**src/rtl/mem_stage.sv**
```systemverilog
// Memory-access pipeline stage: EX->MEM register, req/gnt/rvalid data-memory master,
// load-data alignment/extension and the stall/valid handshake toward EX and WB.
module mem_stage (
  input  logic        clk_i,
  input  logic        rst_i,
  input  logic        valid_ex_i,
  input  logic [4:0]  rd_addr_ex_i,
  input  logic [31:0] alu_result_ex_i,
  input  logic [31:0] mem_wdata_ex_i,
  input  logic        mem_req_ex_i,
  input  logic        mem_we_ex_i,
  input  logic [1:0]  mem_data_type_ex_i,
  input  logic        mem_sign_extend_ex_i,
  input  logic        reg_alu_wen_ex_i,
  input  logic        reg_mem_wen_ex_i,
  output logic        stall_mem_o,
  output logic        dmem_req_o,
  input  logic        dmem_gnt_i,
  output logic [31:0] dmem_addr_o,
  output logic        dmem_we_o,
  output logic [3:0]  dmem_be_o,
  output logic [31:0] dmem_wdata_o,
  input  logic        dmem_rvalid_i,
  input  logic [31:0] dmem_rdata_i,
  output logic [4:0]  rd_addr_mem_o,
  output logic [31:0] alu_result_mem_o,
  output logic [31:0] mem_rdata_mem_o,
  output logic        reg_alu_wen_mem_o,
  output logic        reg_mem_wen_mem_o,
  output logic        valid_mem_o,
  output logic        misaligned_mem_o
);

  localparam logic [1:0] BYTE      = 2'b00;
  localparam logic [1:0] HALF_WORD = 2'b01;
  localparam logic [1:0] WORD      = 2'b10;

  localparam logic [1:0] StIdle       = 2'd0;
  localparam logic [1:0] StWaitGnt    = 2'd1;
  localparam logic [1:0] StWaitRvalid = 2'd2;

  logic        valid_q;
  logic [4:0]  rd_addr_q;
  logic [31:0] alu_result_q;
  logic [31:0] wdata_q;
  logic        mem_req_q;
  logic        mem_we_q;
  logic [1:0]  data_type_q;
  logic        sign_ext_q;
  logic        reg_alu_wen_q;
  logic        reg_mem_wen_q;
  logic [1:0]  state_q, state_d;

  logic [1:0]  off;
  logic        mis;
  logic        memop;
  logic        rsp_done;
  logic        stall;
  logic        req;
  logic        valid;
  logic        kill;
  logic        run;
  logic [3:0]  be;
  logic [31:0] wdata_rep;
  logic [31:0] rdata_shift;
  logic [31:0] rdata_ext;

  assign off      = alu_result_q[1:0];
  assign mis      = ((data_type_q == HALF_WORD) && off[0]) || ((data_type_q == WORD) && (off != 2'b00));
  assign memop    = valid_q & mem_req_q & ~mis;
  assign rsp_done = (state_q == StWaitRvalid) & dmem_rvalid_i;
  assign stall    = memop & ~rsp_done;
  assign req      = ((state_q == StIdle) & memop) | (state_q == StWaitGnt);
  assign valid    = valid_q & (~mem_req_q | mis | rsp_done);
  assign kill     = valid_q & mem_req_q & mis;

  always_comb begin
    state_d = state_q;
    case (state_q)
      StIdle:       if (req && dmem_gnt_i) state_d = StWaitRvalid;
                    else if (req)          state_d = StWaitGnt;
      StWaitGnt:    if (dmem_gnt_i)        state_d = StWaitRvalid;
      StWaitRvalid: if (dmem_rvalid_i)     state_d = StIdle;
      default:                             state_d = StIdle;
    endcase
  end

  always_ff @(posedge clk_i) begin
    if (rst_i) begin
      valid_q       <= 1'b0;
      rd_addr_q     <= '0;
      alu_result_q  <= '0;
      wdata_q       <= '0;
      mem_req_q     <= 1'b0;
      mem_we_q      <= 1'b0;
      data_type_q   <= BYTE;
      sign_ext_q    <= 1'b0;
      reg_alu_wen_q <= 1'b0;
      reg_mem_wen_q <= 1'b0;
      state_q       <= StIdle;
    end else begin
      if (!stall) begin
        valid_q       <= valid_ex_i;
        rd_addr_q     <= rd_addr_ex_i;
        alu_result_q  <= alu_result_ex_i;
        wdata_q       <= mem_wdata_ex_i;
        mem_req_q     <= mem_req_ex_i;
        mem_we_q      <= mem_we_ex_i;
        data_type_q   <= mem_data_type_ex_i;
        sign_ext_q    <= mem_sign_extend_ex_i;
        reg_alu_wen_q <= reg_alu_wen_ex_i;
        reg_mem_wen_q <= reg_mem_wen_ex_i;
      end
      state_q <= state_d;
    end
  end

  always_comb begin
    case (data_type_q)
      BYTE:      begin be = 4'b0001 << off; wdata_rep = {4{wdata_q[7:0]}};  end
      HALF_WORD: begin be = 4'b0011 << off; wdata_rep = {2{wdata_q[15:0]}}; end
      default:   begin be = 4'b1111;        wdata_rep = wdata_q;            end
    endcase
  end

  assign rdata_shift = dmem_rdata_i >> {off, 3'b000};

  always_comb begin
    case (data_type_q)
      BYTE:      rdata_ext = {{24{sign_ext_q & rdata_shift[7]}}, rdata_shift[7:0]};
      HALF_WORD: rdata_ext = {{16{sign_ext_q & rdata_shift[15]}}, rdata_shift[15:0]};
      default:   rdata_ext = rdata_shift;
    endcase
  end

  // Outputs are forced to zero while reset is asserted, since the register only clears at the edge.
  assign run = ~rst_i;

  assign stall_mem_o       = run & stall;
  assign dmem_req_o        = run & req;
  assign dmem_addr_o       = (run & req) ? {alu_result_q[31:2], 2'b00} : '0;
  assign dmem_we_o         = run & req & mem_we_q;
  assign dmem_be_o         = (run & req) ? be : '0;
  assign dmem_wdata_o      = (run & req) ? wdata_rep : '0;
  assign rd_addr_mem_o     = run ? rd_addr_q : '0;
  assign alu_result_mem_o  = run ? alu_result_q : '0;
  assign mem_rdata_mem_o   = (run & valid) ? rdata_ext : '0;
  assign reg_alu_wen_mem_o = run & reg_alu_wen_q & ~kill;
  assign reg_mem_wen_mem_o = run & reg_mem_wen_q & ~kill;
  assign valid_mem_o       = run & valid;
  assign misaligned_mem_o  = run & kill;

endmodule

```
**config.mk**
```make
export PLATFORM = asap7
export DESIGN_NAME = mem_stage
export DESIGN_NICKNAME = d
export VERILOG_FILES = /design/src/rtl/mem_stage.sv
export SDC_FILE = /design/constraint.sdc
export NUM_CORES = 1
export LEC_CHECK = 0
export BUFFER_PORTS_ARGS = -buffer_cell BUFx2_ASAP7_75t_R
export CAP_MARGIN = 20
export CORE_UTILIZATION = 40
export CORNER = TC
export CTS_CLUSTER_SIZE = 24
export DETAILED_ROUTE_END_ITERATION = 16
export MAX_ROUTING_LAYER = M5
export PLACE_DENSITY = 0.74
export SETUP_SLACK_MARGIN = 5.0
export SLEW_MARGIN = 20
export SYNTH_ARGS = -nofsm -noshare
export SYNTH_HDL_FRONTEND = slang
export SYNTH_SLANG_ARGS = --single-unit
export TNS_END_PERCENT = 10
```
**constraint.sdc**
```tcl
# times in ps, capacitances in fF
create_clock -name clk_i -period 420 [get_ports clk_i]
set_clock_uncertainty 15 [all_clocks]
set_input_delay 84 -clock clk_i [delete_from_list [all_inputs] [get_ports clk_i]]
set_output_delay 84 -clock clk_i [all_outputs]
set_load 0.5 [all_outputs]
```
==> impl_metrics.yaml, run 1 <==
sta:
  post-route-period-util_pct: 104
  hold_viol: 0
  setup_viol: 89
  worstMarginPinSlew_ps: 169
  rsz0062_at_grt: "true"
  layout_setup_ws_ps: -15.8
  fin_crit_ps: 436
  max_freq_ghz: 2.29
  drv_slew: 0
  slew_headroom_pct: 47.1
floorplan:
  dieArea_um2: 241
  coreArea_um2: 178
  dieHeight_um: 15.5
  fp.dieW_um: 15.5
  ioPinCount: 257
  core.rowCount: 49
  initial_core_util_pct: 41.1
logic_synthesis:
  synth_seq_area_share_pct: 31.5
  ys.flop_type: "DFFHQNx1"
  netlist_instances: 621
  netlist_top_cells_count: "108 x OA211x2, 83 x NOR2x1, 81 x NAND2x1"
  yosysWarnings: 1
  ys_types: 29
  yosys-top-cells-area: "DFFHQNx1 31%, OA211x2 17%, NOR2x1 9.9%, NAND2x1 9.7%, AND2x2 5.1%"
  synth_comb_area_leader: "simple AND/OR/NAND/NOR gates"
  synth_seq_cells: 79
  synth_area_um2: 73.2
  yosys.area_share.simple_pct: 32.4
  synth_top_area_cell: "DFFHQNx1"
  synth_compound_gate_area_share_pct: 27.9
  synth_top_area_share_pct: 31.5
  async_reset_ff_share_pct: 0
  synthAdderAreaFrac_pct: 0
  synth.most_common_cell: "OA211x2"
  synthXorXnorAreaFrac_pct: 0
  synth_area_per_cell_um2: 0.118
placed_design:
  dp.final_hpwl_um: 1520
  placement.io_buffers: 254
  place.gp.congestion: 0.634
  dp.cells: 932
  pre_cts_slack_ps: 18.2
  place_area_um2: 91.9
power:
  p_leak_nw: 99.9
  p_per_area_nw_per_um2: 5590
  ir_drop_v: 0.00186
clock_tree:
  cts_buffers: 9
  cts_tree: "done"
  clk_latency_ps: 64
  clock_sinks: 79
  path_clk_slew_ps: 23
  cts_max_level: 3
  clockBufferDepth: 2
  cts_root_buf: "BUFx4"
layout:
  layout-drive-gt1-share_pct: 60.7
  syn2layout_area_growth_pct: 33.4
  instances_no_fill: 971
  antenna_cells: 0
  design_area_um2: 97.6
  finalNetCount: 983
grt:
  grt_pass1_wl_um: 3150
  grt_max_degree: 128
  grt_pass1_vias: 6158
  grt_usage_pct: 13.2
  gr-total-overflow: 0
status:
  status: "finished with violations"
  failed_checks: "negative setup slack"
detailed_routing:
  wl_m4_um: 257
  wl_per_cell_um: 2.16
  wl_m3_um: 860
  vias: 6731
  wl_um: 2100
  antenna_left: 0
  wirelength_m2_um: 800
  vias_per_cell: 6.93
  drc: 0
  drtIter0Drc: 145
  first_pass_iters: 3
job:
  maxCapViolations: 0
setup_path:
  crit_fanout: 7
  rr_startpoint: "alu_result_q[0]"
  crit_start: "alu_result_q[1]"
  cp.required_ps: 321
  startpoint_type: "flip-flop"
  worst_setup_path_end_kind: "output port"
  crit_type: "flip-flop to output port"
  cp_data_arrival_time_ps: 337
hold_path:
  min_from: "dmem_gnt_i"
  hp-class: "primary input to flip-flop"
worst paths after layout:
| kind | end | slack (ps) | depth (start not counted) |
|---|---|---|---|
| max | dmem_wdata_o[13] | -16 | 8 |
| min | state_q[0] | 16 | 2 |
| max reg2reg | wdata_q[9] | 81 | 7 |
| min reg2reg | state_q[1] | 49 | 1 |
where the power goes:
| group | switching [W] | internal [W] |
|---|---|---|
| registers | 0.0000155 | 0.000235 |
| logic | 0.0000633 | 0.0000802 |
| clock network | 0.0000757 | 0.0000764 |
state kept, by name, indices dropped and copies added, names as in the netlist, 2 cells and up:
signal / flops
alu_result_q: 32
data_type_q: 2
rd_addr_q: 5
state_q: 2
wdata_q: 32
metal layers:
metal  part of all wire [%]  GRT usage (%)  up-vias
M1                        -              -     2608
M2                       38           23.0     3429
M3                       41           17.1      528
M4                       12           5.39      166
M5                      8.6           5.09        0
M6                        0              -        0
M7                        0              -        -
cell families after synthesis:
kind of cell	Yosys count
flip-flops	79
buffers and inverters	88
AO/OA/AOI/OAI	185
AND/OR/NAND/NOR	268
other	1
critical path, cell delays in order, from the launching register on:
cell      delay [ps]
DFFHQNx1          65
AND2x2            29
OR3x1             38
AO31x2            26
NAND2x2           24
BUFx6f            26
INVx5              9
OA211x2           36
BUFx3             18
placed cells by master (no fill, tap or decap), drive strengths merged, types with 2 or more instances in the layout:
cell	instances
NAND2	82
OA211	108
OR3	4
DFFHQN	79
AND2	45
AOI21	4
AND3	19
AO21	36
OA21	27
BUF	304
INV	34
AO22	7
TIELO	2
OR4	2
OR2	32
NOR2	83
final cells by class:
class | count | area (um2)
fillers | 972 | 80.3
multi-input cells | 454 | 44.4
repair buffers | 292 | 23.9
flip-flops and latches | 79 | 23.0
well taps | 98 | 2.86
clock buffers | 12 | 1.63
inverters | 30 | 1.43
repair inverters | 2 | 0.160
clock inverters | 2 | 0.146
tie cells | 2 | 0.0875
metrics by stage:
step / TNS [ps] / hold WS (ps) / total power (W) / utilization [%]
after floorplan: 0 / 50.5 / 0.000354 / -
after global placement: 0 / 52.9 / 0.000392 / 51.7
after detailed placement: 0 / 52.8 / 0.000393 / 51.7
after CTS: -1505 / 14.2 / 0.000545 / 54.2
after global routing: -2047 / 12.1 / 0.000562 / 54.9
final: -821 / 16.1 / 0.000546 / 54.9
timing repair:
action,CTS,global route
pin swaps,12,12
setup buffers,11,9
cloned,5,2
endpoints found under the setup margin,91,92
hold buffers,0,0
gates resized for setup,48,27
Note: power is estimated with default switching activity, not from simulation.
==> inputs of run 2 (changes only) <==
--- a/config.mk
+++ b/config.mk
@@ -5,14 +5,16 @@
 export SDC_FILE = /design/constraint.sdc
 export NUM_CORES = 1
 export LEC_CHECK = 0
+export ABC_AREA = 1
 export BUFFER_PORTS_ARGS = -buffer_cell BUFx2_ASAP7_75t_R
 export CAP_MARGIN = 20
 export CORE_UTILIZATION = 40
 export CORNER = TC
 export CTS_CLUSTER_SIZE = 24
 export DETAILED_ROUTE_END_ITERATION = 16
+export HOLD_SLACK_MARGIN = 6.0
 export MAX_ROUTING_LAYER = M5
-export PLACE_DENSITY = 0.74
+export PLACE_DENSITY = 0.71
 export SETUP_SLACK_MARGIN = 5.0
 export SLEW_MARGIN = 20
 export SYNTH_ARGS = -nofsm -noshare
==> constraint.sdc (replaced) <==
# times in ps, capacitances in fF
create_clock -name clk_i -period 420 [get_ports clk_i]
set_clock_uncertainty 15 [all_clocks]
set_input_delay 63 -clock clk_i [delete_from_list [all_inputs] [get_ports clk_i]]
set_output_delay 63 -clock clk_i [all_outputs]
set_load 0.5 [all_outputs]
==> run 2 against run 1 <==
Final area increased by 20%. Maximum frequency increased by 6.1%. Cell count increased by 19%. Register-to-register slack gained 2 ps. Critical path depth is the same. Critical endpoint is now mem_rdata_mem_o[23]. Clock power is 5% lower. Power increased by 4.0%. The run now ends clean.
==> impl_metrics.yaml, run 2 <==
logic_synthesis:
  synth_top_area_share_pct: 25.8
  synth_compound_gate_area_share_pct: 32.3
  netlist_instances: 742
  async_reset_ff_share_pct: 0
  synth_seq_cells: 79
  synth.most_common_cell: "AOI21x1"
  synth_area_per_cell_um2: 0.120
  synthAdderAreaFrac_pct: 0
  ys_types: 27
  ys.flop_type: "DFFHQNx1"
  yosysWarnings: 1
  synthXorXnorAreaFrac_pct: 0
  synth_seq_area_share_pct: 25.8
  yosys-top-cells-area: "DFFHQNx1 26%, AOI21x1 14%, OAI21x1 11%, OR4x1 8.6%, NOR2x1 7.5%"
  synth_area_um2: 89.4
  netlist_top_cells_count: "104 x AOI21x1, 82 x OAI21x1, 79 x DFFHQNx1"
  yosys.area_share.simple_pct: 31.6
  synth_top_area_cell: "DFFHQNx1"
  synth_comb_area_leader: "compound AO/OA/AOI/OAI gates"
power:
  power_frac_comb_pct: 31.8
  pwr-share-seq_pct: 42.7
  p_sw_share_pct: 35.0
  clkPwrFrac_pct: 25.5
  p_leak_nw: 107
  p_int_w: 0.000369
  p_per_area_nw_per_um2: 4840
  power_w: 0.000568
  power_switching_w: 0.000199
  ir_drop_v: 0.00189
sta:
  drv_slew: 0
  max_freq_ghz: 2.43
  hold_viol: 0
  post-route-period-util_pct: 97.8
  fin_crit_ps: 411
  final.setup.tns_ps: 0
  slew_headroom_pct: 37.4
  rsz0062_at_grt: "true"
  setup_viol: 0
  worstMarginPinSlew_ps: 200
clock_tree:
  clockBufferDepth: 2
  path_clk_slew_ps: 27
  clock_sinks: 79
  clk_latency_ps: 66
  cts_tree: "done"
  cts_root_buf: "BUFx4"
  cts_buffers: 9
  cts_max_level: 3
detailed_routing:
  first_pass_iters: 4
  antenna_left: 0
  drc: 0
  wl_um: 2470
  drtIter0Drc: 117
  vias_per_cell: 6.90
  vias: 7989
  wl_per_cell_um: 2.13
layout:
  antenna_cells: 0
  syn2layout_area_growth_pct: 31.2
  finalNetCount: 1156
  reg_top3: "alu_result_q x32, wdata_q x32, rd_addr_q x5"
  instances_no_fill: 1158
  final_util_pct: 53.0
  design_area_um2: 117
  layout-drive-gt1-share_pct: 49.0
  mostFrequentLayoutCells: "314 x BUFx2, 104 x AOI21x1, 82 x OAI21x1"
  final_common_cell: "BUFx2"
grt:
  grt_pass1_wl_um: 3740
  grt_usage_pct: 13.1
  gr-total-overflow: 0
  grt_max_degree: 77
  grt_pass1_vias: 7528
setup_path:
  crit_start: "alu_result_q[0]"
  reg2reg_slack_ps: 83
  worstPathCellList: "INVx4 > BUFx10 > OAI21x1 > AOI21x1 > NOR2x1 > BUFx6f > AOI21x1 > BUFx2"
  cp_common_cell: "AOI21x1"
  crit_slowest_cell: "DFFHQNx2"
  cp.required_ps: 342
  r2r_end: "wdata_q[6]"
  r2r_cells: 7
  crit_type: "flip-flop to output port"
  worst_setup_path_end_kind: "output port"
  crit_fanout: 34
  max_stage_delay_ps: 77
  cp_data_arrival_time_ps: 333
  startpoint_type: "flip-flop"
  rr_startpoint: "data_type_q[0]"
job:
  maxCapViolations: 0
placed_design:
  placement.io_buffers: 254
  dp.cells: 1052
  place_area_um2: 107
  place.gp.congestion: 0.606
  dp.final_hpwl_um: 1800
floorplan:
  dieArea_um2: 287
  fp.dieW_um: 16.9
  ioPinCount: 257
  core.rowCount: 55
  coreArea_um2: 221
  initial_core_util_pct: 40.4
  dieHeight_um: 16.9
hold_path:
  min_from: "dmem_gnt_i"
  min_to: "state_q[0]"
  hp-class: "primary input to flip-flop"
  hold-path-cell-count: 3
status:
  status: "finished, final reports clean"
[run 2: timing repair]
item                                    in CTS  in global routing
endpoints found under the setup margin     104                100
setup buffers                                3                  3
gates cloned                                 0                  2
pin swaps                                    2                  6
resized for setup                           12                 52
hold endpoints to repair                    79                  1
hold buffers                                81                  1
[run 2: how the worst max path moves through the flow]
stage | end | slack (ps)
after floorplan | dmem_wdata_o[10] | 95
after global placement | reg_alu_wen_mem_o | 10
after detailed placement | reg_alu_wen_mem_o | 8
after CTS | dmem_addr_o[3] | 1
after global routing | mem_rdata_mem_o[9] | -1
final | mem_rdata_mem_o[23] | 9
[run 2: per-stage QoR]
step                hold slack (ps)  setup slack, ps
finish                         8.34             9.14
global route                   6.70            -1.32
CTS                            6.30             1.01
detailed placement             49.6             8.40
global placement               49.6             9.82
floorplan                      45.4             94.6
[run 2: worst max-delay path, delay by kind of cell, from the launching register on]
kind,cells,cell delay [ps]
AO/OA/AOI/OAI,3,58
buffers and inverters,4,95
flip-flops,1,77
AND/OR/NAND/NOR,1,18
[run 2: power by group through the flow]
stage / clock [W] / sequential, W / combinational, W
finish: 0.000145 / 0.000243 / 0.000180
global placement: 0 / 0.000251 / 0.000160
detailed placement: 0 / 0.000251 / 0.000161
global route: 0.000152 / 0.000244 / 0.000189
floorplan: 0 / 0.000249 / 0.000123
CTS: 0.000147 / 0.000242 / 0.000176
[run 2: layout make-up]
cell class              instances  area (um2)
clock buffers                  10        1.12
clock inverters                 6       0.525
fillers                      1205         104
inverters                      36        1.75
multi-input cells             541        57.6
flip-flops and latches         79        23.1
well taps                     110        3.21
tie cells                       2      0.0875
repair buffers                374        29.8
[run 2: layer usage]
metal	vias up	wire, um	track usage (%)
M2	4180	964	24.3
M4	108	305	3.90
M1	3167	-	-
M6	0	0	-
M3	534	1110	18.6
M5	0	92	2.74
M7	-	0	-
[run 2: cells by family after synthesis]
| kind of cell | count (synthesis) |
|---|---|
| other | 1 |
| AOI/OAI and AO/OA | 257 |
| DFF | 79 |
| and+or+nand+nor | 284 |
| buffers and inverters | 121 |
==> inputs of run 3 (changes only) <==
--- a/config.mk
+++ b/config.mk
@@ -10,6 +10,7 @@
 export CAP_MARGIN = 20
 export CORE_UTILIZATION = 40
 export CORNER = TC
+export CTS_BUF_LIST = BUFx4_ASAP7_75t_R
 export CTS_CLUSTER_SIZE = 24
 export DETAILED_ROUTE_END_ITERATION = 16
 export HOLD_SLACK_MARGIN = 6.0
==> run 3 against run 2 <==
Non-clock buffer count did not move. Global-route usage is essentially flat. First-iteration DRC count is 9.4% higher. Worst hold slack worse by 0.56 ps.
==> impl_metrics.yaml, run 3 (synthesized netlist as in run 2, its figures left out) <==
job:
  maxCapViolations: 0
clock_tree:
  cts_buffers: 9
  cts_tree: "done"
  cts_root_buf: "BUFx4"
  cts_max_level: 3
  path_clk_slew_ps: 26
  clockBufferDepth: 2
  clk_latency_ps: 66
  clock_sinks: 79
floorplan:
  dieArea_um2: 287
  coreArea_um2: 221
  ioPinCount: 257
  core.rowCount: 55
  fp.dieW_um: 16.9
  dieHeight_um: 16.9
  initial_core_util_pct: 40.4
layout:
  mostFrequentLayoutCells: "312 x BUFx2, 104 x AOI21x1, 82 x OAI21x1"
  design_area_um2: 117
  final_common_cell: "BUFx2"
  finalNetCount: 1156
  reg_top3: "alu_result_q x32, wdata_q x32, rd_addr_q x5"
  final_util_pct: 52.9
  syn2layout_area_growth_pct: 31.0
  antenna_cells: 0
  nFillCells: 1205
  layout-drive-gt1-share_pct: 49.0
placed_design:
  pre_cts_slack_ps: 8.40
  place.gp.congestion: 0.606
  placement.io_buffers: 254
  dp.final_hpwl_um: 1800
  place_area_um2: 107
detailed_routing:
  wl_m3_um: 1100
  wirelength_m2_um: 973
  wl_um: 2460
  drtIter0Drc: 128
  first_pass_iters: 4
  wl_per_cell_um: 2.13
  vias_per_cell: 6.88
  vias: 7970
  drc: 0
  wl_m4_um: 296
  antenna_left: 0
power:
  ir_drop_v: 0.00152
  p_leak_nw: 107
  p_per_area_nw_per_um2: 4770
  power_w: 0.000558
grt:
  grt_usage_pct: 13.1
  use_m4_pct: 3.74
  grt_pass1_wl_um: 3740
  m3_usage_pct: 18.6
  grt_max_degree: 77
  grt_pass1_vias: 7531
  top_usage_layer: "M2"
  use_m2_pct: 24.4
  gr-total-overflow: 0
setup_path:
  r2r_cells: 7
  reg2reg_slack_ps: 69
  rr_startpoint: "data_type_q[0]"
  crit_fanout: 76
  worst_setup_path_end_kind: "output port"
  crit_start: "data_type_q[0]"
  cp.required_ps: 342
  startpoint_type: "flip-flop"
  cp-endpoint: "reg_mem_wen_mem_o"
  r2r_end: "wdata_q[6]"
  crit_type: "flip-flop to output port"
  cp_data_arrival_time_ps: 339
sta:
  worstMarginPinSlew_ps: 222
  rsz0062_at_grt: "true"
  fin_crit_ps: 417
  layout_setup_ws_ps: 3.32
  post-route-period-util_pct: 99.2
  max_freq_ghz: 2.40
  setup_viol: 0
  hold_viol: 0
  final.setup.tns_ps: 0
  slew_headroom_pct: 30.6
  drv_slew: 0
hold_path:
  hp-class: "primary input to flip-flop"
status:
  status: "finished, final reports clean"
-- run 3: critical path: stages, from the launching register on --
cell	delay, ps
DFFHQNx1	61
INVx2	17
BUFx6f	22
NAND3x2	17
NAND2x2	16
BUFx8	35
NAND2x2	32
AND3x1	29
BUFx2	18
-- run 3: cell type report --
class	count	area, um2	area share (%)
clock inverters	7	0.583	0.498
inverters	36	1.75	1.49
well taps	110	3.21	2.74
repair buffers	374	29.8	25.5
flip-flops and latches	79	23.1	19.7
multi-input cells	541	57.6	49.2
clock buffers	9	0.919	0.785
tie cells	2	0.0875	0.0747
-- run 3: how the worst min path moves through the flow --
| stage | from | endpoint | slack (ps) | cells after the start |
|---|---|---|---|---|
| final | dmem_gnt_i | state_q[0] | 8 | 3 |
| after CTS | rst_i | state_q[1] | 6 | 2 |
| after global placement | wdata_q[29] | wdata_q[29] | 50 | 2 |
| after global routing | dmem_gnt_i | state_q[0] | 6 | 3 |
| after detailed placement | wdata_q[29] | wdata_q[29] | 50 | 2 |
| after floorplan | dmem_gnt_i | state_q[0] | 45 | 1 |
-- run 3: metrics by stage --
stage	std cells	hold slack (ps)
after floorplan	743	45.4
after global placement	1052	49.6
after detailed placement	1052	49.6
after CTS	1152	6.37
after global routing	1158	6.09
final	1158	7.78
-- run 3: repair_timing --
| item | 4_1_cts | 5_1_grt |
|---|---|---|
| hold buffers | 81 | 1 |
| cloned | 0 | 2 |
| gates resized for setup | 11 | 54 |
| pin swaps | 2 | 6 |
| endpoints found under the setup margin | 104 | 102 |
| hold endpoints to repair | 79 | 1 |
| setup buffers | 3 | 3 |
-- run 3: layer usage --
| metal | share of wire [%] | vias up |
|---|---|---|
| M1 | - | 3167 |
| M2 | 40 | 4162 |
| M3 | 45 | 533 |
| M4 | 12 | 108 |
| M5 | 3.8 | 0 |
| M6 | 0 | 0 |
| M7 | 0 | - |
-- run 3: report_power, final --
part           internal [W]  leakage, nW  switching, W
clock network     0.0000467         1.74     0.0000885
registers          0.000232         18.1     0.0000104
logic             0.0000809         87.2     0.0000993
